**src/rtl/v_red_unit.sv**
```systemverilog
// v_red_unit: multi-cycle SUM/MAX reduction of a vector register into a sign-extended scalar.
module v_red_unit #(
    parameter int VLEN = 128,
    parameter int VLW  = $clog2(VLEN/8)+1
) (
    input  logic            clk,
    input  logic            nrst,
    input  logic            in_valid,
    output logic            in_ready,
    input  logic [2:0]      in_op,
    input  logic [1:0]      in_vsew,
    input  logic [VLW-1:0]  in_vl,
    input  logic [VLEN-1:0] in_vs2,
    input  logic [31:0]     in_vs1,
    input  logic            flush,
    output logic            out_valid,
    input  logic            out_ready,
    output logic [31:0]     out_result,
    output logic            out_err
);
    localparam int IW = $clog2(VLEN/8);
    typedef enum logic [1:0] {IDLE, ACCUM, DONE} state_t;
    state_t state, state_n;
    logic [2:0]      op;
    logic [1:0]      vsew;
    logic [VLEN-1:0] vs2;
    logic [VLW-1:0]  vl_eff, vlmax_in, vl_in;
    logic [IW-1:0]   idx;
    logic [31:0]     acc, e, sum;
    logic [IW+4:0]   shamt;
    logic            err, valid_q, legal, accept, last;

    function automatic logic [31:0] sext(input logic [31:0] v, input logic [1:0] sew);
        return sew == 2'd0 ? {{24{v[7]}}, v[7:0]} : sew == 2'd1 ? {{16{v[15]}}, v[15:0]} : v;
    endfunction

    assign legal    = (in_op == 3'd1 || in_op == 3'd2) && in_vsew != 2'd3;
    assign vlmax_in = VLW'(VLEN/8) >> in_vsew;
    assign vl_in    = in_vl > vlmax_in ? vlmax_in : in_vl;
    assign accept   = in_valid && state == IDLE && !flush;
    assign shamt    = (IW+5)'({idx, 3'b000}) << vsew;
    assign e        = sext(32'(vs2 >> shamt), vsew);
    assign sum      = sext(acc + e, vsew);
    assign last     = VLW'(idx) == vl_eff - VLW'(1);

    always_ff @(posedge clk or negedge nrst)
        if (!nrst) state <= IDLE;
        else       state <= state_n;

    always_comb begin
        state_n = state;
        if (flush)                state_n = IDLE;
        else if (state == IDLE)   state_n = in_valid ? (legal && vl_in != '0 ? ACCUM : DONE) : IDLE;
        else if (state == ACCUM)  state_n = last ? DONE : ACCUM;
        else if (state == DONE)   state_n = valid_q && out_ready ? IDLE : DONE;
    end

    always_comb begin
        in_ready   = state == IDLE;
        out_valid  = valid_q;
        out_result = valid_q ? acc : '0;
        out_err    = valid_q & err;
    end

    // Result becomes visible on the second DONE cycle, giving the vl_eff+1 latency.
    always_ff @(posedge clk or negedge nrst)
        if (!nrst) begin
            op      <= '0;
            vsew    <= '0;
            vs2     <= '0;
            vl_eff  <= '0;
            idx     <= '0;
            acc     <= '0;
            err     <= 1'b0;
            valid_q <= 1'b0;
        end else begin
            valid_q <= state == DONE && state_n == DONE;
            if (accept) begin
                op     <= in_op;
                vsew   <= in_vsew;
                vs2    <= in_vs2;
                vl_eff <= vl_in;
                idx    <= '0;
                acc    <= legal ? sext(in_vs1, in_vsew) : '0;
                err    <= !legal;
            end else if (state == ACCUM) begin
                idx <= idx + IW'(1);
                acc <= op == 3'd1 ? sum : ($signed(e) > $signed(acc) ? e : acc);
            end
        end
endmodule

```
**config.mk**
```make
export PLATFORM = asap7
export DESIGN_NAME = v_red_unit
export DESIGN_NICKNAME = d
export VERILOG_FILES = /design/src/rtl/v_red_unit.sv
export SDC_FILE = /design/constraint.sdc
export NUM_CORES = 1
export LEC_CHECK = 0
export CAP_MARGIN = 20
export CORE_ASPECT_RATIO = 1.5
export CORE_UTILIZATION = 59
export CORNER = BC
export CTS_CLUSTER_DIAMETER = 30
export DETAILED_ROUTE_END_ITERATION = 8
export DONT_BUFFER_PORTS = 1
export PLACE_DENSITY = 0.8
export SLEW_MARGIN = 20
export SYNTH_ARGS = -nofsm -noshare
export SYNTH_HDL_FRONTEND = slang
export SYNTH_SLANG_ARGS = --single-unit
```
**constraint.sdc**
```tcl
# times in ps, capacitances in fF
create_clock -name clk -period 490 [get_ports clk]
set_clock_uncertainty 5 [all_clocks]
set_input_delay 98 -clock clk [delete_from_list [all_inputs] [get_ports clk]]
set_output_delay 98 -clock clk [all_outputs]
set_load 0.5 [all_outputs]
```
==> flow_summary.toml, run 1 <==
[run_status]
status = "finished, violations left"
violations = "setup timing"

[synthesis]
synthCells = 2079
ys_seq_area_frac = 0.254
yosys_warnings = 1
synth.area.top_cells = "DFFASRHQNx1 (25%), AO21x1 (9.8%), NOR2x1 (6.3%)"
yosys_most_used_dff = "DFFASRHQNx1"
synth.ff_latch_count = 178
syn_area_um2 = 266
synth_top_area_share = 0.254
yosysTopAreaCell = "DFFASRHQNx1"
synth_cell_types = 50
avgSynthCellArea_um2 = 0.128
async_reset_ff_frac = 1.00

[sta]
max_freq_mhz = 1990
fin_crit_ps = 503
maxSlewHeadroom = 0.161
setup_viol = 32
hold_viol_final = 0
rsz0062_at_grt = "yes"
drv_slew = 0
timing.hold.ws_ps = 16.3
post-route-period-util = 1.03
worst_pin_slew_ps = 268
setup_slack_ps = -13.0
setup_tns_ps = -275

[global_routing]
grt_max_degree = 179
first_global_vias = 21000
grt-ovfl-total = 0
grt_pass1_wl_mm = 12.1
grtUsageTotal = 0.182

[power_and_ir_drop]
switching_power_uw = 2490
p_leak_uw = 0.179
power_uw = 5690
switching_share = 0.438
p_int_uw = 3200
peakVddDrop_mv = 7.26
clkPwrFrac = 0.110
pwr-share-comb = 0.725
p_seq_frac = 0.165
cellPowerDensity_mw_per_mm2 = 18600

[placement]
port_buffers = 0
place_ws_ps = -2.27
globalplace.congestion = 0.699
hpwl_mm = 6.56

[worst_setup_path]
crit_buf_inv = 4
cp_top_family = "compound AO/OA/AOI/OAI gates"
slowest_stage = "DFFASRHQNx1"
startpoint_type = "register"
crit_top_cell = "BUFx3"
path_cells = "BUFx3, AND2x4, NAND2x2, BUFx6f, OA22x2, OA222x2, AOI221x1, BUFx3, OR2x2, AOI221x1, OA31x2, BUFx3, NOR3x1, OR4x1, OR3x2, OA211x2, OR4x1, OA22x2"
end_kind = "register"
path_class = "register to register"
crit_arrival_ps = 553
worst-endpoint-required_ps = 540
crit_fanout = 26
max_stage_delay_ps = 56
reg2reg_slack_ps = -13

[drt]
wl_m4_mm = 1.03
drc_errors = 0
dr_wl_m3_mm = 4.31
wl_per_cell_um = 3.22
ant_nets = 0
drt-m2-wl_mm = 2.18
wirelength_mm = 8.42
drt-pass1-iter-count = 5
first_iter_violations = 886
vias = 23700
via_per_inst = 9.09

[floorplanning]
num_rows = 95
dieArea_um2 = 541
core_um2 = 443
die_w_um = 19.3
initial_core_util = 0.599
die_h_um = 28.0
io_pins = 210

[clocking]
cts.sinks = 178
cts_tree = "done"
clock_path_buffers = 2
cts-root-buf = "BUFx8"
numCtsBuffers = 17
clk_pin_slew_ps = 11
cts_max_level = 4
clock_latency_ps = 67

[layout]
antenna_cells = 0
drive_gt1_frac = 0.365
fin_util = 0.691
nets = 2585
n_fill_cell = 2216
syn_to_final_growth_pct = 15.4

[job]
cap_violations = 0

[worst_hold_path]
hold_class = "input pin to asynchronous set/reset pin"
==> worst paths after layout <==
check,from,endpoint,cells after the start
setup / recovery,vsew[0],acc[31],18
hold / removal,nrst,acc[27],0
setup reg to reg,vsew[0],acc[31],18
hold reg to reg,err,err,1
max in group asynchronous,nrst,vs2[69],1
min in group clk,flush,state[1],1
==> repair_timing <==
item / in CTS / in global routing
gates cloned: 4 / 3
pin swaps: 6 / 36
resized for setup: 12 / 35
hold buffers: 0 / 0
endpoints found under the setup margin: 26 / 32
setup buffers: 23 / 47
==> logic make-up after synthesis <==
logic type,count (synthesis),synth area share
flip-flops,178,0.254
adder cells (fa/ha/maj),30,0.0151
AO/OA/AOI/OAI,829,0.375
AND/OR/NAND/NOR,711,0.248
other,1,0.000165
XOR/XNOR,67,0.0405
buffers and inverters,263,0.0669
==> through the flow <==
step	cell area (µm²)	instances
2_1_floorplan	273	2256
3_3_place_gp	288	2502
3_5_place_dp	288	2502
4_1_cts	300	2561
5_1_grt	306	2612
6_report	306	2612
==> layout make-up <==
type | instances | area, µm² | share of cell area
multi-input combinational | 1638 | 182 | 0.593
timing repair buffer | 318 | 31.9 | 0.104
inverter | 78 | 3.50 | 0.0114
sequential | 178 | 67.5 | 0.220
tie | 178 | 7.79 | 0.0254
clock buffer | 20 | 5.79 | 0.0189
tap | 190 | 5.54 | 0.0181
clock inverter | 12 | 2.55 | 0.00833
==> cell usage in the layout (no fill, tap or decap), drive strengths merged, types with 7 or more instances in the layout <==
cell       Yosys  routed
AO31           7       7
OA222          9       9
INV           78      84
AND2          63      63
XNOR2         61      61
TIEHI          1     178
AOI22         14      15
OAI21         21      21
OA211         50      50
AO211         24      24
NAND3         16      16
OR3          112     112
NOR2         191     191
AO22          17      17
OA21         132     132
AOI211        16      16
OAI22         19      19
OR4           50      50
AND3         136     136
MAJ           29      29
OR2           36      36
BUF          185     338
AO32          32      32
AO21         296     296
OA22          57      57
DFFASRHQN    178     178
NOR3          15      15
OA31          24      24
AO221         33      33
NAND2         69      69
AOI221        15      15
AOI21         53      53
AND4          20      20
==> synth_stat cells, types with 15 or more instances <==
library cell	number
AND2x2	63
AND3x1	136
AND4x1	20
AO211x2	24
AO21x1	296
AO221x1	33
AO22x1	17
AO32x1	32
AOI211x1	16
AOI21x1	53
AOI221x1	15
BUFx2	160
DFFASRHQNx1	178
INVx1	74
MAJx2	29
NAND2x1	68
NAND3x1	16
NOR2x1	191
OA211x2	50
OA21x2	132
OA22x2	57
OA31x2	24
OAI21x1	21
OAI22x1	19
OR2x2	36
OR3x1	111
OR4x1	49
XNOR2x2	60
==> layer usage <==
metal,GRT usage,part of all wire,up-vias
M7,0.00572,0.0036,-
M6,0.00118,0.0017,8
M5,0.107,0.10,18
M4,0.0473,0.12,522
M3,0.396,0.51,2430
M2,0.333,0.26,12600
M1,-,-,8188
==> power by group through the flow <==
stage | clock (µW) | sequential, µW | combinational [µW]
finish | 626 | 939 | 4130
global route | 646 | 944 | 4200
CTS | 630 | 931 | 3900
detailed placement | 0 | 939 | 3850
global placement | 0 | 938 | 3800
floorplan | 0 | 818 | 3180
==> registers in the layout, indices dropped and copies added (netlist names) <==
register / flops
op: 3
vsew: 2
idx: 4
vl_eff: 5
out_valid: 1
vs2: 128
err: 1
state: 2
acc: 32
No activity file was read; power rests on OpenSTA's default activity.
==> inputs of run 2 (changes only) <==
- ABC_AREA: unset -> 1
==> run 2 against run 1 <==
  * The flow still finishes with violations (setup timing)
  * Die area is 12% higher
  * Clock power increased by 1%
  * Combinational power increased by 7.0%
  * Fmax is 4.2% lower
  * Critical path depth grew 5
  * Total power rose by 4.2%
  * Sequential power shrank 7.1%
  * Worst hold slack got worse by 11 ps
  * Core utilization up 0.58 points
  * Via count up 11%
  * Routed wire length increased by 11%
  * Sequential cell count stayed put
==> flow_summary.toml, run 2 <==
[run_status]
status = "finished, violations left"
violations = "setup timing"

[placement]
hpwl_mm = 7.24
numPlacedInstances = 3145
globalplace.congestion = 0.681
port_buffers = 0
place_ws_ps = 5.24

[worst_setup_path]
crit_buf_inv = 6
slowest_stage = "DFFASRHQNx1"
cp_top_family = "buffers and inverters"
r2r_cells = 23
worst-endpoint-required_ps = 528
reg2reg_slack_ps = -35
end_kind = "register"
r2r_start = "vsew[0]"
startpoint_type = "register"
path_class = "register to register"
setup.worst_path.start = "vsew[0]"
r2r_end = "acc[8]"
max_stage_delay_ps = 54
crit_arrival_ps = 563
crit_fanout = 51
path_cells = "INVx3, NOR2x1, OAI21x1, BUFx24, AOI21x1, NAND2x1, AOI21x1, AOI21x1, NOR2x2, BUFx3, NAND2x2, XOR2x2, NOR2x1, NAND2x1, NOR2x1, NAND3x1, OAI21x1, OAI21x1, AOI21x1, BUFx6f, BUFx4f, BUFx3, OAI21x1"

[floorplanning]
die_h_um = 29.7
io_pins = 210
dieArea_um2 = 607
initial_core_util = 0.594
num_rows = 102
die_w_um = 20.4
core_um2 = 507

[power_and_ir_drop]
switching_share = 0.518
clkPwrFrac = 0.107
switching_power_uw = 3070
cellPowerDensity_mw_per_mm2 = 16800
peakVddDrop_mv = 6.80
p_int_uw = 2860
pwr-share-comb = 0.746
p_leak_uw = 0.216
p_seq_frac = 0.147
power_uw = 5930

[synthesis]
ys_seq_area_frac = 0.224
async_reset_ff_frac = 1.00
yosysTopAreaCell = "DFFASRHQNx1"
yosys_warnings = 1
syn_area_um2 = 301
synth.ff_latch_count = 178
synth.area.top_cells = "DFFASRHQNx1 (22%), NOR2x1 (14%), AOI21x1 (12%)"
yosysMostFrequentCell = "NOR2x1"
synth_top_area_share = 0.224
yosys_most_used_dff = "DFFASRHQNx1"
synth_cell_types = 39
avgSynthCellArea_um2 = 0.112
yosys-top-cells-count = "NOR2x1 (482), NAND2x1 (356), AOI21x1 (315)"
synthCells = 2683

[drt]
ant_nets = 0
first_iter_violations = 591
drc_errors = 0
drt-pass1-iter-count = 4
wl_per_cell_um = 2.82
vias = 26400
via_per_inst = 7.94
wirelength_mm = 9.36

[layout]
largestRegisters = "vs2: 128 flops, acc: 32 flops, vl_eff: 5 flops"
antenna_cells = 0
final_cells = 3318
final_cell_mix = "NOR2x1 (467), NAND2x1 (336), AOI21x1 (315)"
syn_to_final_growth_pct = 17.3
drive_gt1_frac = 0.212
regMostFlops = "vs2"
largest_reg_flops = 128
nets = 3277
n_fill_cell = 2376
fin_util = 0.697
final_common_cell = "NOR2x1"

[sta]
max_freq_mhz = 1910
hold_viol_final = 0
setup_viol = 32
drv_slew = 0
setup_slack_ps = -34.9
post-route-period-util = 1.07
rsz0062_at_grt = "yes"
worst_pin_slew_ps = 277
maxSlewHeadroom = 0.136
fin_crit_ps = 525

[clocking]
cts_hold_buf = 0
clk_pin_slew_ps = 13
clock_latency_ps = 68
numCtsBuffers = 17
cts.sinks = 178
cts_tree = "done"
cts_max_level = 4
clock_path_buffers = 2
cts-root-buf = "BUFx8"

[global_routing]
grt-ovfl-total = 0
first_global_vias = 23400
grtUsageTotal = 0.175
grt_pass1_wl_mm = 13.0
grt_max_degree = 179

[job]
cap_violations = 0

[worst_hold_path]
hold_class = "input pin to asynchronous set/reset pin"
## run 2: changes by cell type after synthesis, moves of 48 or more
cell	delta
AO21x1	-106
AOI21x1	+262
INVx1	+230
NAND2x1	+288
NOR2x1	+291
OA211x2	-48
OA21x2	-82
OA22x2	-54
OAI21x1	+245
OR3x1	-110
XNOR2x2	-58
## run 2: worst max path at each step
stage | endpoint | slack, ps | cells after the start
global placement | acc[30] | 10 | 22
detailed placement | acc[30] | 5 | 22
global route | acc[27] | -13 | 29
finish | acc[8] | -35 | 23
CTS | acc[9] | -0.2 | 24
floorplan | acc[6] | 11 | 24
## run 2: area by class of cell
type	count	area [µm²]	area share
flip-flops and latches	178	67.5	0.191
clock buffers	22	6.09	0.0172
clock inverters	10	1.69	0.00479
multi-input cells	2022	209	0.590
tie cells	178	7.79	0.0220
inverters	312	14.0	0.0395
repair buffers	392	41.9	0.119
well taps	204	5.95	0.0168
## run 2: through the flow
stage                     setup TNS, ps  hold WS [ps]  area [µm²]
after floorplan                       0          33.7         309
after global placement                0          35.4         327
after detailed placement              0          37.0         327
after CTS                        -0.173          9.33         336
after global routing               -265          4.07         353
final                              -987          5.72         353
## run 2: power groups by stage
stage	logic [µW]	clock network [µW]	registers (µW)
finish	4420	634	872
global placement	4010	0	873
CTS	4090	638	866
floorplan	3250	0	816
global route	4530	656	878
detailed placement	4070	0	876
## run 2: repair_timing
item / in CTS / in global routing
gates cloned: 0 / 15
setup endpoints to repair: 26 / 32
pin swaps: 3 / 70
setup buffers: 12 / 114
resized for setup: 7 / 107
## run 2: logic make-up (layout without fill, tap and decap cells)
kind of cell	count (synthesis)	count (layout)	synth area share
other	1	178	0.000145
and+or+nand+nor	1105	1106	0.339
AOI/OAI and AO/OA	871	871	0.321
buffers and inverters	483	736	0.0925
xor gates and xnor gates	37	37	0.0197
adders and majority gates	8	8	0.00373
DFF	178	178	0.224
## run 2: routing by layer
| layer | wire (µm) | part of all wire | track usage | vias to the layer above |
|---|---|---|---|---|
| M4 | 1060 | 0.11 | 0.0421 | 485 |
| M7 | 41 | 0.0044 | 0.00563 | - |
| M5 | 921 | 0.098 | 0.110 | 12 |
| M2 | 2380 | 0.25 | 0.313 | 14100 |
| M1 | - | - | - | 9369 |
| M6 | 9 | 0.00096 | 0.00147 | 10 |
| M3 | 4950 | 0.53 | 0.381 | 2365 |
## run 2: worst reg2reg max path, stage delays in order (launching register included)
cell and delay, ps:
DFFASRHQNx1 54, INVx3 22, NOR2x1 15, OAI21x1 24, BUFx24 29, AOI21x1 74, NAND2x1 15, AOI21x1 12
AOI21x1 15, NOR2x2 19, BUFx3 21, NAND2x2 10, XOR2x2 29, NOR2x1 12, NAND2x1 13, NOR2x1 17
NAND3x1 18, OAI21x1 10, OAI21x1 11, AOI21x1 11, BUFx6f 19, BUFx4f 24, BUFx3 18, OAI21x1 9
==> inputs of run 3 (changes only) <==
- CELL_PAD_IN_SITES_DETAIL_PLACEMENT: unset -> 1
- CELL_PAD_IN_SITES_GLOBAL_PLACEMENT: unset -> 1
- CORE_UTILIZATION: 59 -> 46
==> run 3 against run 2 <==
  * The run still ends with setup timing unresolved
  * Sequential share of layout area up 0.30 points
  * Non-clock buffer count down 62
  * Die area up 26%
  * Register-to-register slack better by 15 ps
  * Routed wire length up 11%
  * Fmax up 3.0%
  * Critical path type unchanged
  * Largest cell class unchanged
  * Largest power group unchanged
  * Highest routed layer is now M6
==> flow_summary.toml, run 3 (synthesis results as in run 2) <==
[placement]
hpwl_mm = 8.19
place_ws_ps = -4.82
port_buffers = 0
placed_area_um2 = 322
globalplace.congestion = 0.675

[global_routing]
grtUsagem4 = 0.0364
first_global_vias = 23600
grt_pass1_wl_mm = 14.2
use_m2 = 0.269
grt-ovfl-total = 0
grtUsageTotal = 0.154
busiest_layer = "M3"
grt_max_degree = 179
grtUsagem3 = 0.352

[clocking]
cts-root-buf = "BUFx8"
cts_tree = "done"
clock_path_buffers = 2
cts_hold_buf = 0
clock_latency_ps = 71
numCtsBuffers = 17
cts.sinks = 178
clk_pin_slew_ps = 13
cts_max_level = 4

[floorplanning]
die_w_um = 22.9
dieArea_um2 = 763
io_pins = 210
core_um2 = 647
initial_core_util = 0.465
die_h_um = 33.3
num_rows = 115

[power_and_ir_drop]
p_leak_uw = 0.206
cellPowerDensity_mw_per_mm2 = 16900
peakVddDrop_mv = 6.33
power_uw = 5880

[drt]
first_iter_violations = 396
vias = 25600
via_per_inst = 7.81
drc_errors = 0
ant_nets = 0
wl_per_cell_um = 3.16
wirelength_mm = 10.4
drt-pass1-iter-count = 4

[worst_setup_path]
startpoint_type = "register"
crit_arrival_ps = 561
slowest_stage = "DFFASRHQNx1"
max_stage_delay_ps = 45
path_class = "register to register"
cp_top_family = "simple AND/OR/NAND/NOR gates"
crit_buf_inv = 6
worst-endpoint-required_ps = 541
end_kind = "register"
crit_fanout = 8
crit_top_cell = "NOR2x1"

[run_status]
status = "finished, violations left"
violations = "setup timing"

[layout]
final_cell_mix = "NOR2x1 (478), NAND2x1 (344), AOI21x1 (315)"
syn_to_final_growth_pct = 15.5
nets = 3215
antenna_cells = 0
largest_reg_flops = 128
drive_gt1_frac = 0.189
final_common_cell = "NOR2x1"
regMostFlops = "vs2"
largestRegisters = "vs2: 128 flops, acc: 32 flops, vl_eff: 5 flops"
n_fill_cell = 4784
final_area_um2 = 348

[sta]
setup_slack_ps = -19.7
fin_crit_ps = 510
setup_tns_ps = -488
max_freq_mhz = 1960
hold_viol_final = 0
post-route-period-util = 1.04
rsz0062_at_grt = "yes"
worst_pin_slew_ps = 280
setup_viol = 32
drv_slew = 0
maxSlewHeadroom = 0.124

[worst_hold_path]
hold_class = "input pin to asynchronous set/reset pin"

[job]
cap_violations = 0
==> run 3: changes by cell type in the layout (fill, tap and decap cells not counted), moves of 4 or more <==
cell          change
CKINVDCx6p67      +4
NAND2x1           +8
BUFx3            -61
BUFx2             -5
NOR2x2           -12
INVx1             +4
INVx2             -6
NOR2x1           +11
NAND2x2           -7
==> run 3: layout make-up <==
cell class                 instances  area, µm²  share of cell area
multi-input combinational       2022        207               0.596
clock inverter                    15       3.63              0.0104
clock buffer                      17       5.31              0.0153
timing repair buffer             330       35.6               0.102
tie                              178       7.79              0.0224
sequential                       178       67.5               0.194
tap                              230       6.71              0.0193
inverter                         312       13.9              0.0400
==> run 3: per-layer routing <==
metal / part of all wire / wire, µm
M2: 0.28 / 2910
M3: 0.54 / 5600
M4: 0.088 / 909
M5: 0.092 / 956
M6: 0.00029 / 3
M7: 0 / 0
==> run 3: worst register-to-register path, stage by stage (launching register included) <==
cell	delay [ps]
DFFASRHQNx1	45
BUFx3	20
BUFx6f	17
NAND2x1	12
AOI21x1	18
BUFx4f	23
NOR2x2	23
NAND2x2	13
NOR2x1	12
NOR2x1	14
NAND2x2	13
AOI21x1	19
NOR2x2	24
BUFx6f	25
NAND3x1	23
NAND2x2	11
BUFx3	17
NAND2x1	22
NOR2x1	27
NAND2x1	25
NOR2x1	20
INVx1	13
NOR2x1	13
OAI21x1	13
AOI21x1	11
OAI21x1	13
AOI21x1	8
==> run 3: final timing paths <==
kind	startpoint	to	slack [ps]	depth (start not counted)
setup / recovery	vsew[0]	acc[31]	-20	26
hold / removal	nrst	vs2[79]	11	0
setup reg to reg	vsew[0]	acc[31]	-20	26
hold reg to reg	err	err	38	1
max in group asynchronous	nrst	idx[0]	332	1
min in group clk	in_vs2[17]	vs2[17]	23	1
==> run 3: timing repair <==
item,4_1_cts,5_1_grt
pin swaps,4,53
hold endpoints to repair,0,0
setup buffers,8,105
gates cloned,1,8
setup endpoints to repair,30,32
resized for setup,15,80
==> run 3: through the flow <==
stage | hold WS, ps | util | instances
6_report | 11.0 | 0.538 | 3282
5_1_grt | 5.36 | 0.538 | 3282
4_1_cts | 13.8 | 0.514 | 3168
3_5_place_dp | 37.7 | 0.498 | 3127
3_3_place_gp | 35.5 | 0.498 | 3127
2_1_floorplan | 33.7 | - | 2860
==> run 3: power by group <==
part | internal [µW] | leakage, µW | switching [µW]
clock network | 347 | 0.00692 | 295
logic | 1740 | 0.179 | 2620
registers | 670 | 0.0204 | 203
